**src/rtl/pwm_adc_pkg.sv**
```systemverilog
// Shared types and defaults for the PWM-DAC based SAR ADC.
// Latency: n/a (declarations only).
// Backpressure: n/a.
package pwm_adc_pkg;

  localparam int ADC_WIDTH   = 12;
  localparam int SYNC_STAGES = 2;

  typedef enum logic [1:0] {
    IDLE   = 2'd0,
    SETTLE = 2'd1,
    DECIDE = 2'd2,
    DONE   = 2'd3
  } state_t;

endpackage

```
**src/rtl/sync_2ff.sv**
```systemverilog
// Multi-flop synchronizer for a single asynchronous level, reset to 0.
// Latency: STAGES clocks from d to q.
// Backpressure: none (free-running).
// Ports: clk, reset_n (async active-low), d (async input), q (synchronized output).
module sync_2ff #(
  parameter int STAGES = 2
) (
  input  logic clk,
  input  logic reset_n,
  input  logic d,
  output logic q
);

  logic [STAGES-1:0] sr;

  always_ff @(posedge clk or negedge reset_n) begin
    if (!reset_n) begin
      sr <= '0;
    end else begin
      sr <= {sr[STAGES-2:0], d};
    end
  end

  assign q = sr[STAGES-1];

endmodule

```
**src/rtl/pwm_sar_adc.sv**
```systemverilog
// SAR controller: drives PWM DAC trial codes, samples comparator after a settle window.
// Latency: WIDTH*(SETTLE_CYCLES+1)+1 clocks start->result_valid (x4 conversions with SAR_AVG4_EN).
// Backpressure: none; start is ignored while busy, result is a one-cycle strobe.
// Ports: clk, reset_n (async active-low), start, comp_in (async comparator),
//        duty_cycle (trial code to DAC), busy, result, result_valid.
// Option: define SAR_AVG4_EN to average 4 back-to-back conversions per start.
module pwm_sar_adc
  import pwm_adc_pkg::*;
#(
  parameter int WIDTH         = ADC_WIDTH,
  parameter int SETTLE_CYCLES = 20000
) (
  input  logic             clk,
  input  logic             reset_n,
  input  logic             start,
  input  logic             comp_in,
  output logic [WIDTH-1:0] duty_cycle,
  output logic             busy,
  output logic [WIDTH-1:0] result,
  output logic             result_valid
);

  localparam int CW = $clog2(SETTLE_CYCLES);
  localparam int BW = $clog2(WIDTH);
  localparam logic [CW-1:0]    SETTLE_LOAD = CW'(SETTLE_CYCLES - 1);
  localparam logic [BW-1:0]    MSB_IDX     = BW'(WIDTH - 1);
  localparam logic [WIDTH-1:0] MSB_CODE    = {1'b1, {(WIDTH-1){1'b0}}};

  state_t           state;
  logic [WIDTH-1:0] trial;
  logic [WIDTH-1:0] trial_dec;
  logic [BW-1:0]    bit_idx;
  logic [CW-1:0]    settle_cnt;
  logic             comp_sync;
  logic [WIDTH-1:0] done_val;

  sync_2ff #(
    .STAGES (SYNC_STAGES)
  ) u_comp_sync (
    .clk     (clk),
    .reset_n (reset_n),
    .d       (comp_in),
    .q       (comp_sync)
  );

  // Trial code after the current bit's decision: drop the bit if the DAC overshot.
  always_comb begin
    trial_dec = trial;
    if (!comp_sync) begin
      trial_dec[bit_idx] = 1'b0;
    end
  end

`ifdef SAR_AVG4_EN
  logic [WIDTH+1:0] acc;
  logic [WIDTH+1:0] avg_sum;
  logic [1:0]       conv_cnt;

  assign avg_sum  = acc + {2'b00, trial};
  assign done_val = avg_sum[WIDTH+1:2];
`else
  assign done_val = trial;
`endif

  always_ff @(posedge clk or negedge reset_n) begin
    if (!reset_n) begin
      state        <= IDLE;
      trial        <= '0;
      bit_idx      <= '0;
      settle_cnt   <= '0;
      busy         <= 1'b0;
      result       <= '0;
      result_valid <= 1'b0;
`ifdef SAR_AVG4_EN
      acc          <= '0;
      conv_cnt     <= '0;
`endif
    end else begin
      result_valid <= 1'b0;
      case (state)
        IDLE: begin
          // busy drops here, one cycle after the strobe, unless a new start is taken.
          busy <= start;
          if (start) begin
            trial      <= MSB_CODE;
            bit_idx    <= MSB_IDX;
            settle_cnt <= SETTLE_LOAD;
            state      <= SETTLE;
`ifdef SAR_AVG4_EN
            acc        <= '0;
            conv_cnt   <= '0;
`endif
          end
        end
        SETTLE: begin
          if (settle_cnt == '0) begin
            state <= DECIDE;
          end else begin
            settle_cnt <= settle_cnt - 1'b1;
          end
        end
        DECIDE: begin
          if (bit_idx != '0) begin
            trial      <= trial_dec | (WIDTH'(1) << (bit_idx - BW'(1)));
            bit_idx    <= bit_idx - BW'(1);
            settle_cnt <= SETTLE_LOAD;
            state      <= SETTLE;
          end else begin
`ifdef SAR_AVG4_EN
            if (conv_cnt != 2'd3) begin
              // Bank this conversion and restart at the MSB without an IDLE cycle.
              acc        <= acc + {2'b00, trial_dec};
              conv_cnt   <= conv_cnt + 2'd1;
              trial      <= MSB_CODE;
              bit_idx    <= MSB_IDX;
              settle_cnt <= SETTLE_LOAD;
              state      <= SETTLE;
            end else begin
              trial <= trial_dec;
              state <= DONE;
            end
`else
            trial <= trial_dec;
            state <= DONE;
`endif
          end
        end
        DONE: begin
          result       <= done_val;
          result_valid <= 1'b1;
          state        <= IDLE;
        end
        default: state <= IDLE;
      endcase
    end
  end

  // The DAC always follows the trial register, so it holds the last code in IDLE.
  assign duty_cycle = trial;

endmodule

```
**config.mk**
```make
export PLATFORM = asap7
export DESIGN_NAME = pwm_sar_adc
export DESIGN_NICKNAME = d
export VERILOG_FILES = /design/src/rtl/pwm_adc_pkg.sv /design/src/rtl/sync_2ff.sv /design/src/rtl/pwm_sar_adc.sv
export SDC_FILE = /design/constraint.sdc
export NUM_CORES = 1
export LEC_CHECK = 0
export BUFFER_PORTS_ARGS = -buffer_cell BUFx2_ASAP7_75t_R
export CAP_MARGIN = 20
export CORE_MARGIN = 0.5
export CORE_UTILIZATION = 35
export CORNER = BC
export DETAILED_ROUTE_END_ITERATION = 8
export SLEW_MARGIN = 30
export SYNTH_ARGS = -nofsm -noshare
export SYNTH_HDL_FRONTEND = slang
export SYNTH_SLANG_ARGS = --single-unit
```
**constraint.sdc**
```tcl
# times in ps, capacitances in fF
create_clock -name clk -period 530 [get_ports clk]
set_input_delay 53 -clock clk [delete_from_list [all_inputs] [get_ports clk]]
set_output_delay 53 -clock clk [all_outputs]
set_load 1 [all_outputs]
```
### After elaboration in Yosys (flattened, before gate mapping)

Index checks and enable logic that the tools add are counted.

| word-level totals | value |
|---|---|
| bits in writable memories | 0 |
| latch bits | 0 |
| memories kept | 0 |
| word-level logic and storage cells | 51 |
| ROM bits | 0 |
| input port bits | 4 |
| bits in registers | 49 |

| cells by class | value |
|---|---|
| equality and inequality tests | 7 |
| multiplexer cells | 18 |
| shift-type cells | 1 |
| add/sub/neg operators | 2 |
| $mul | 0 |
| reductions and logical operators | 10 |
| order comparisons | 2 |
| div/mod/pow operators | 0 |
| bitwise gates (word level) | 3 |

Operator list:

| kind | count |
|---|---|
| 15-bit two-way mux | 3 |
| 15-bit case mux with 3 select lines | 1 |
| 12-bit two-way mux | 3 |
| 12-bit case mux with 2 select lines | 1 |
| 15-bit zero test | 1 |
| 15-bit by 1-bit subtractor with 15-bit output, second input constant | 1 |
| 12-bit bitwise AND | 1 |
| 12-bit inverter | 1 |
| 12-bit OR | 1 |
| 1-bit by 4-bit left shift with 12-bit output, first input constant | 1 |
| 4-bit two-way mux | 2 |
| 2-bit inequality test, second input constant | 4 |
| 2-bit case mux with 4 select lines | 1 |
| 4-bit case mux with 2 select lines | 1 |
| 2-bit two-way mux | 3 |
| 4-bit by 5-bit less-than comparator with 1-bit output, second input constant | 1 |
| 1-bit demux with 4-bit select | 1 |
| 2-bit equality test, second input constant | 2 |
| 4-bit by 1-bit greater-or-equal comparator with 1-bit output, second input constant | 1 |
| 2-bit AND reduction | 2 |
| 4-bit AND reduction | 1 |
| 4-bit nonzero test | 1 |
| 4-bit by 1-bit subtractor with 4-bit output, second input constant | 1 |
| 3-bit AND reduction | 1 |
| 6 further kinds | 7 |

### Depth between registers and ports, before layout

Gate-level depths: netlist of the first run.

| logic depth | value |
|---|---|
| word-level depth | 10 |
| depth in mapped cells | 7 |
| mapped depth without buffers | 5 |

### Modules after synthesis

A second synthesis of the first run with hierarchy kept.

| second synthesis, totals | value |
|---|---|
| cells, all modules | 264 |
| area total of the unflattened synthesis | 37.660 µm² |

By module, submodules not included:

| module | times used | cells an instance | sequential area each (µm²) | area each (µm²) |
|---|---|---|---|---|
| pwm_sar_adc | 1 | 259 | 17.817 | 36.712 |
| sync_2ff | 1 | 5 | 0.758 | 0.948 |

### Worst setup path before layout of the first run

OpenSTA, ideal clock, no wires.

| path | value |
|---|---|
| path type | reg-to-reg |
| from | register settle_cnt[0] |
| to | register settle_cnt[9] |
| data required time | 524.1 ps |
| library setup time | 5.9 ps |
| period minus slack after synthesis | 186.7 ps |
| cell stages (with the launch flop) | 8 |
| arrival | 180.8 ps |
| setup slack | 343.3 ps |
| cells stage by stage | DFFASRHQNx1 > AND3x1 > BUFx6f > AND4x1 > BUFx3 > NAND3x1 > AND2x4 > OA211x2 |

| on the way | value |
|---|---|
| longest elaborated chain between the ends | 3 |
| elaborated cells on any way between the ends | 6 |
| those cells by class | 1 x add/sub; 1 x eq/ne; 2 x mux; 2 x reduce/logical |

RTL lines:

| item | line | source |
|---|---|---|
| start: declaration | pwm_sar_adc.sv:33 | `logic [CW-1:0] settle_cnt;` |
| start signal: assignment | pwm_sar_adc.sv:99 | `settle_cnt <= settle_cnt - 1'b1;` |
| 15-bit by 1-bit subtractor with 15-bit output / 15-bit zero test (equally long branches) | pwm_sar_adc.sv:99, pwm_sar_adc.sv:96 |  |
| 15-bit two-way mux / 2-bit inequality test (equally long branches) | n/a |  |
| 15-bit case mux with 3 select lines / 4-bit AND reduction (equally long branches) | n/a |  |

Parallel ways exist; a longest one is shown, timed or not. The select of a mux whose other input is x is not followed.
A chain may end at the register's enable or synchronous reset.

### Worst setup path in the final report of the first run

| path | value |
|---|---|
| from | register state[1] |
| to | register settle_cnt[5] |

| on the way | value |
|---|---|
| longest elaborated chain between the ends | 3 |
| elaborated cells on any way between the ends | 9 |
| those cells by class | 5 x eq/ne; 1 x mux; 3 x reduce/logical |

RTL lines:

| item | line | source |
|---|---|---|
| start: declaration | pwm_sar_adc.sv:29 | `state_t state;` |
| start signal: assignment | pwm_sar_adc.sv:67 | `state <= IDLE;` |
| start signal: assignment | pwm_sar_adc.sv:88 | `state <= SETTLE;` |
| start signal: assignment | pwm_sar_adc.sv:97 | `state <= DECIDE;` |
| 2-bit equality test (tied with other cells) | pwm_sar_adc.sv:80 | `case (state)` |
| 2-bit inequality test (no line) / 3-bit nonzero test (equally long branches) | n/a |  |
| 4-bit AND reduction (no line) | n/a |  |

Parallel ways exist; a longest one is shown, timed or not.

==> results of run 1 <==
-- sequential cells by signal, indices dropped and copies added, names as in the netlist --
register        flops
result_valid        1
duty_cycle         12
u_comp_sync.sr      2
settle_cnt         15
state               2
bit_idx             4
result             12
busy                1
-- cells in the mapped netlist, drive strengths merged, types with 6 or more instances --
cell type / n
INV: 42
AOI21: 9
OA21: 18
OR2: 6
OR3: 7
AND2: 10
BUF: 11
AND3: 14
OAI21: 17
DFFASRHQN: 49
NAND2: 23
AO21: 30
-- logic make-up (layout without fill, tap and decap cells) --
group / count (synthesis) / after routing / share of synthesized area, %
other: 1 / 49 / 0.116
flip-flops: 49 / 49 / 49.1
AO/OA/AOI/OAI: 85 / 85 / 23.7
AND/OR/NAND/NOR: 75 / 75 / 19.4
buffers and inverters: 53 / 80 / 7.67
-- worst paths after layout --
| kind | start | to | slack (ps) | cells after the start |
|---|---|---|---|---|
| setup reg to reg | state[1]$_DFFE_PN0P_ | settle_cnt[5]$_DFFE_PN0P_ | 236 | 4 |
| hold reg to reg | u_comp_sync.sr[0]$_DFF_PN0_ | u_comp_sync.sr[1]$_DFF_PN0_ | 32 | 1 |
| setup / recovery | state[1]$_DFFE_PN0P_ | settle_cnt[5]$_DFFE_PN0P_ | 236 | 4 |
| max in group asynchronous | reset_n | settle_cnt[10]$_DFFE_PN0P_ | 461 | 1 |
| min in group asynchronous | reset_n | result_valid$_DFF_PN0_ | 31 | 1 |
| hold / removal | comp_in | u_comp_sync.sr[0]$_DFF_PN0_ | 15 | 2 |
-- critical path: stages, from the launching register on --
cell and delay [ps]:
DFFASRHQNx1 90, NOR2x1 96, NOR3x2 47, AND2x4 24, AO32x1 19
-- cell type report --
cell class,count,area (um^2),area share (%)
tap,76,2.22,5.02
multi-input combinational,160,16.3,36.9
tie,49,2.14,4.85
clock inverter,3,0.510,1.16
timing repair buffer,30,2.19,4.95
sequential,49,18.6,42.1
clock buffer,5,0.365,0.825
inverter,42,1.87,4.23
-- per-layer routing --
layer / GRT usage [%] / wire (um)
M2: 15.3 / 252
M3: 12.6 / 310
M4: 1.70 / 47
M5: 2.05 / 16
M6: 0 / 0
M7: 0 / 0
-- power groups by stage --
stage               sequential [mW]  combinational [mW]  clock, mW
finish                        0.147              0.0766     0.0694
global route                  0.149              0.0809     0.0754
CTS                           0.147              0.0765     0.0718
detailed placement            0.151              0.0763          0
global placement              0.150              0.0752          0
floorplan                     0.146              0.0676          0
==> flow_metrics.tcl, run 1 <==
set metrics [dict create \
    outcome "completed" \
    dp_hpwl_um 463 \
    fin_nets 341 \
    syn_area_um2 37.8 \
    dp.cells 405 \
    relSlewSlack_pct 47.0 \
    vias 2491 \
    fillers 536 \
    postCtsResizedCells 0 \
    crit_required_ps 560 \
    routed_wl_um 628 \
    cp-start-kind "register" \
    area_delta_synth_final_pct 16.8 \
    crit_fanout 26 \
    die-width_um 11.4 \
    final_cell_mix "49 x DFFASRHQNx1, 49 x TIEHIx1, 40 x INVx1, 35 x BUFx2, 30 x AO21x1" \
    clkTransAtPathRegs_ps 37 \
    firstDrtPassIters 3 \
    synth.area.top_cells "DFFASRHQNx1 49%, AO21x1 6.9%, NAND2x1 5.3%" \
    die_area_um2 130 \
    max-vdd-ir-drop_v 0.00194 \
    ios 30 \
    min_path_type "input pin to register" \
    cts_buffer_depth 2 \
    grt_max_degree 50 \
    sw_frac_of_total_pct 38.6 \
    rsz0062_at_grt "false" \
    postLayoutCellArea_um2 44.2 \
    fin_crit_sh_pct 55.4 \
    initial_core_util_pct 35.7 \
    viasPerCell 6.02 \
    postCtsSetupBuffers 0 \
    yosys_warnings 1 \
    ys_seq_area_share_pct 49.1 \
    grt_pass1_wl_um 1060 \
    total_power_mw 0.293 \
    wire_per_inst_um 1.52 \
    ys_types 28 \
    synth.avg_cell_area_um2 0.144 \
    final_core_util_pct 41.7 \
    synthFlopType "DFFASRHQNx1" \
    netlist_instances 263 \
    leakage_nw 21.7 \
    grt_use_total_pct 6.45 \
    power_density_mw_per_mm2 6640 \
    period_needed_ps 294 \
    tightest_slew_ps 170 \
    p_switching_mw 0.113 \
    final_max_slew_viol_count 0 \
    stdcell_count 414 \
    pwr-share-clk_pct 23.7 \
    synth_area_leader_cell "DFFASRHQNx1" \
    async_reset_ff_share_pct 100 \
    dp_worst_setup_slack_ps 239 \
    endpoint_kind "register" \
    overflow 0 \
    fin_worst_skew_ps 5.15 \
    clkLatencyLatePin_ps 44 \
    hold_violations 0 \
    row_count 38 \
    grt_pass1_vias 2333 \
    cts-buffers-inserted 5 \
    p_int_mw 0.180 \
    finalSetupViolCount 0 \
    seqPwrFrac_pct 50.2 \
    drtIter0Drc 45 \
    coreArea_um2 106 \
    drv_cap 0 \
    netlist.area_leader.share_pct 49.1 \
    htree_levels 2 \
    postRouteAntennaNets 0 \
    layout-drive-gt1-share_pct 23.7 \
    post_dp_cell_area_um2 43.2 \
    cp_data_arrival_time_ps 323 \
    root_buffer "BUFx2" \
    cts_hold_buffers 0 \
    place.gp.congestion 0.537 \
    drc 0 \
    worst_slack_ps 236 \
    die_y_um 11.4 \
    max_freq_mhz 3400 \
    p_comb_share_pct 26.1 \
    path_class "register to register" \
    setup_tns_ps 0 \
    diodes 0 \
    hold_ws_ps 15.4 \
    cts_tree "done" \
    io_buffer_count 29 \
    clock_sinks 49 \
    ys_ff_latch 49 \
]
Note: power is estimated with default switching activity, not from simulation.
==> run 2, diff against run 1 <==
- clock period: 530 -> 270 ps (I/O delays scaled with it)
==> run 2 against run 1 <==
Setup slack worse by 180 ps. Core utilization increased by 0.15 points. First-iteration DRC count grew 36%. Register-to-register slack got worse by 180 ps. Non-clock buffer count up 5. Critical path type unchanged. Global-route usage decreased by 0.13 points. Highest routed layer unchanged. Combinational power rose by 96%. Critical path depth rose by 1. Sequential share of layout area shrank 0.15 points. Fmax grew 36%. Worst hold slack got worse by 11 ps.
==> flow_metrics.tcl, run 2 (same netlist as run 1, synthesis figures left out) <==
set metrics [dict create \
    outcome "completed" \
    rr_startpoint "settle_cnt[2]$_DFFE_PN0P_" \
    path_class "register to register" \
    coreArea_um2 106 \
    grt_max_degree 50 \
    pwr-share-clk_pct 22.8 \
    grt_use_total_pct 6.33 \
    setup_tns_ps 0 \
    max-vdd-ir-drop_v 0.00410 \
    seqPwrFrac_pct 50.7 \
    post_dp_cell_area_um2 43.5 \
    clkTransAtPathRegs_ps 34 \
    worst-path-buf-inv 0 \
    dp.cells 408 \
    cts_tree "done" \
    grt_pass1_vias 2246 \
    period_needed_ps 216 \
    p_comb_share_pct 26.5 \
    grt_pass1_wl_um 1040 \
    clkLatencyLatePin_ps 43 \
    max_freq_mhz 4620 \
    tightest_slew_ps 165 \
    finalSetupViolCount 0 \
    initial_core_util_pct 35.7 \
    cp-start-kind "register" \
    diodes 0 \
    largest_reg_flops 15 \
    sw_frac_of_total_pct 38.1 \
    drv_cap 0 \
    slowest_delay_ps 56 \
    power_density_mw_per_mm2 12800 \
    area_delta_synth_final_pct 17.2 \
    rr_worst_depth 5 \
    dp_hpwl_um 454 \
    routed_wl_um 633 \
    postLayoutCellArea_um2 44.3 \
    hold_violations 0 \
    rsz0062_at_grt "false" \
    firstDrtPassIters 3 \
    io_buffer_count 29 \
    r2r-end "settle_cnt[9]$_DFFE_PN0P_" \
    row_count 38 \
    crit_family "simple AND/OR/NAND/NOR gates" \
    htree_levels 2 \
    clock_sinks 49 \
    postRouteAntennaNets 0 \
    critPathSlowestCell "DFFASRHQNx1" \
    die-width_um 11.4 \
    fin_worst_skew_ps 4.52 \
    cp_data_arrival_time_ps 246 \
    cp_cell_sequence "AND3x1, AND4x1, NAND3x1, AND2x4, OA211x2" \
    endpoint_kind "register" \
    worst_slack_ps 53.7 \
    whs_path_depth 4 \
    drc 0 \
    layout-drive-gt1-share_pct 24.8 \
    min_path_type "input pin to register" \
    stdcell_count 419 \
    final_cell_mix "49 x DFFASRHQNx1, 49 x TIEHIx1, 40 x INVx1, 37 x BUFx2, 30 x AO21x1" \
    p_switching_mw 0.217 \
    relSlewSlack_pct 48.3 \
    place.gp.congestion 0.571 \
    cts_buffer_depth 2 \
    crit_required_ps 300 \
    dp_worst_setup_slack_ps 61.0 \
    cts-buffers-inserted 5 \
    top_register "settle_cnt" \
    hold_end "busy$_DFFE_PN0P_" \
    wire_per_inst_um 1.51 \
    root_buffer "BUFx2" \
    fin_crit_sh_pct 80.1 \
    die_y_um 11.4 \
    postCtsResizedCells 0 \
    min_from "start" \
    crit_fanout 10 \
    leakage_nw 22.1 \
    drtIter0Drc 61 \
    die_area_um2 130 \
    viasPerCell 6.03 \
    overflow 0 \
    reg2reg_slack_ps 54 \
    final_max_slew_viol_count 0 \
    fin_nets 346 \
    vias 2526 \
    ios 30 \
    p_int_mw 0.351 \
]
==> run 2: area by class of cell <==
type	instances	area, um^2
fillers	541	61.5
clock buffers	5	0.365
clock inverters	3	0.262
flip-flops and latches	49	18.6
multi-input cells	160	16.3
tie cells	49	2.14
repair buffers	35	2.60
inverters	42	1.87
well taps	76	2.22
==> run 2: what timing repair did <==
action / 4_1_cts / 5_1_grt
hold buffers: 2 / 1
setup buffers: 0 / 0
hold endpoints to repair: 1 / 1
==> run 2: power by group through the flow <==
stage | Sequential (mW) | Combinational, mW | Clock (mW)
detailed placement | 0.294 | 0.150 | 0
global route | 0.291 | 0.158 | 0.141
floorplan | 0.286 | 0.133 | 0
CTS | 0.288 | 0.150 | 0.135
finish | 0.288 | 0.150 | 0.129
global placement | 0.294 | 0.148 | 0
==> run 2: worst max path at each step <==
| stage | start | to | slack, ps | cells after the start |
|---|---|---|---|---|
| final | settle_cnt[2]$_DFFE_PN0P_ | settle_cnt[9]$_DFFE_PN0P_ | 54 | 5 |
| after global placement | settle_cnt[2]$_DFFE_PN0P_ | settle_cnt[1]$_DFFE_PN0P_ | 64 | 5 |
| after detailed placement | settle_cnt[0]$_DFFE_PN0P_ | settle_cnt[9]$_DFFE_PN0P_ | 61 | 5 |
| after global routing | settle_cnt[2]$_DFFE_PN0P_ | settle_cnt[9]$_DFFE_PN0P_ | 48 | 5 |
| after floorplan | settle_cnt[0]$_DFFE_PN0P_ | settle_cnt[9]$_DFFE_PN0P_ | 83 | 7 |
| after CTS | settle_cnt[2]$_DFFE_PN0P_ | settle_cnt[9]$_DFFE_PN0P_ | 54 | 5 |
==> run 2: stage by stage <==
step | power, mW | hold WS (ps) | util [%]
floorplan | 0.419 | 10.1 | -
global placement | 0.442 | 28.1 | 41.1
detailed placement | 0.444 | 28.1 | 41.1
CTS | 0.573 | 0.936 | 41.8
global route | 0.590 | 2.78 | 41.9
finish | 0.568 | 4.78 | 41.9
==> run 2: worst min-delay path: cells and delay by family <==
kind / cells / cell delay [ps]
simple gates: 2 / 19
buf+inv: 2 / 18
==> run 2: layer usage <==
| layer | up-vias | wire [um] | GRT usage (%) |
|---|---|---|---|
| M6 | 0 | 0 | 0 |
| M1 | 985 | - | - |
| M3 | 106 | 302 | 12.1 |
| M4 | 15 | 48 | 1.63 |
| M5 | 0 | 17 | 1.82 |
| M2 | 1420 | 266 | 15.5 |
| M7 | - | 0 | 0 |
==> run 3, diff against run 2 <==
- clock period: 270 -> 200 ps (I/O delays scaled with it)
==> run 3 against run 2 <==
The flow now finishes with violations (hold timing). Clock-buffer cell count stayed put. Non-clock buffer count rose by 12. Design area increased by 2.4%. Core utilization increased by 1.0 points. Cell count grew 2.9%. Critical path depth unchanged. Clock power up 40%. Total power increased by 42%. Via count rose by 0.79%. Die area did not move. Critical endpoint is now settle_cnt[1]$_DFFE_PN0P_. Largest cell class unchanged. Highest routed layer unchanged.
==> flow_metrics.tcl, run 3 (same netlist as run 1, synthesis figures left out) <==
set metrics [dict create \
    drc 0 \
    coreArea_um2 106 \
    die-width_um 11.4 \
    rr_worst_depth 5 \
    tightest_slew_ps 172 \
    fillers 574 \
    final_cell_mix "49 x DFFASRHQNx1, 49 x TIEHIx1, 40 x INVx1, 38 x BUFx2, 30 x AO21x1" \
    drtIter0Drc 86 \
    die_area_um2 130 \
    hold_ws_ps -4.03 \
    setup_tns_ps 0 \
    overflow 0 \
    leakage_nw 23.1 \
    grt_pass1_wl_um 1080 \
    place.gp.congestion 0.533 \
    fin_crit_sh_pct 96.8 \
    io_buffer_count 29 \
    htree_levels 2 \
    initial_core_util_pct 35.7 \
    crit_fanout 8 \
    grt_max_degree 50 \
    worst_slack_ps 6.44 \
    ios 30 \
    vias 2546 \
    wl_m2_um 287 \
    seqPwrFrac_pct 46.1 \
    cts_buffer_depth 2 \
    fin_nets 358 \
    gr-usage-m4_pct 1.54 \
    clkTransAtPathRegs_ps 37 \
    root_buffer "BUFx2" \
    relSlewSlack_pct 46.3 \
    p_switching_mw 0.304 \
    pwr-share-clk_pct 22.5 \
    postCtsResizedCells 0 \
    hold_violations 3 \
    grt_use_m3_pct 11.9 \
    area_delta_synth_final_pct 20.0 \
    grt.busiest_layer "M2" \
    wl_m3_um 295 \
    p_int_mw 0.502 \
    die_y_um 11.4 \
    clkLatencyLatePin_ps 44 \
    r2r-end "settle_cnt[1]$_DFFE_PN0P_" \
    fin_worst_skew_ps 5.50 \
    rr_startpoint "settle_cnt[9]$_DFFE_PN0P_" \
    diodes 0 \
    crit_required_ps 241 \
    clock_sinks 49 \
    p_comb_share_pct 31.5 \
    grt_use_total_pct 6.50 \
    post_dp_cell_area_um2 44.4 \
    dp_worst_setup_slack_ps 11.6 \
    firstDrtPassIters 3 \
    max_freq_mhz 5170 \
    cp-start-kind "register" \
    top_register "settle_cnt" \
    final_max_slew_viol_count 0 \
    largest_reg_flops 15 \
    reg2reg_slack_ps 6 \
    postRouteAntennaNets 0 \
    failed_checks "hold timing" \
    cts-buffers-inserted 5 \
    dp_hpwl_um 463 \
    row_count 38 \
    min_path_type "input pin to asynchronous set/reset pin" \
    crit_start "settle_cnt[9]$_DFFE_PN0P_" \
    outcome "finished with violations" \
    viasPerCell 5.91 \
    drv_cap 0 \
    total_power_mw 0.806 \
    cp_data_arrival_time_ps 235 \
    cts_tree "done" \
    final_core_util_pct 42.9 \
    rsz0062_at_grt "false" \
    route.m4.wl_um 38 \
    dp.cells 418 \
    power_density_mw_per_mm2 17800 \
    postLayoutCellArea_um2 45.4 \
    grt_pass1_vias 2321 \
    finalSetupViolCount 0 \
    period_needed_ps 194 \
    layout-drive-gt1-share_pct 27.3 \
    sw_frac_of_total_pct 37.7 \
    wire_per_inst_um 1.47 \
    routed_wl_um 634 \
    stdcell_count 431 \
    path_class "register to register" \
    use_m2_pct 17.0 \
    max-vdd-ir-drop_v 0.00463 \
    endpoint_kind "register" \
]
## run 3: metal layers
layer	up-vias	share of wire (%)
M1	1009	-
M5	0	1.9
M2	1434	45
M6	0	0
M3	87	47
M7	-	0
M4	16	6.0
## run 3: worst max-delay path by stage
| stage | endpoint |
|---|---|
| floorplan | settle_cnt[9]$_DFFE_PN0P_ |
| global placement | settle_cnt[1]$_DFFE_PN0P_ |
| detailed placement | settle_cnt[1]$_DFFE_PN0P_ |
| CTS | settle_cnt[9]$_DFFE_PN0P_ |
| global route | settle_cnt[1]$_DFFE_PN0P_ |
| finish | settle_cnt[1]$_DFFE_PN0P_ |
## run 3: layout make-up
type	count	area [um^2]	area share, %
sequential	49	18.6	40.9
multi-input combinational	160	16.3	35.9
timing repair buffer	47	3.63	8.00
tap	76	2.22	4.88
tie	49	2.14	4.72
inverter	42	1.87	4.11
clock buffer	5	0.365	0.803
clock inverter	3	0.292	0.642
## run 3: critical path, stage by stage, from the launching register on
cell         delay, ps
DFFASRHQNx1         53
AND4x1              29
AND4x1              44
NAND3x1             19
AND2x4              22
OA211x2             23
## run 3: power by group through the flow
stage	combinational [mW]	clock [mW]	sequential (mW)
after global routing	0.267	0.197	0.375
after CTS	0.245	0.187	0.374
after detailed placement	0.243	0	0.383
final	0.254	0.181	0.371
after global placement	0.241	0	0.382
after floorplan	0.179	0	0.387
## run 3: what timing repair did
action / CTS / global route
setup buffers: 0 / 1
setup endpoints to repair: 0 / 1
hold endpoints to repair: 2 / 0
hold buffers: 4 / 0
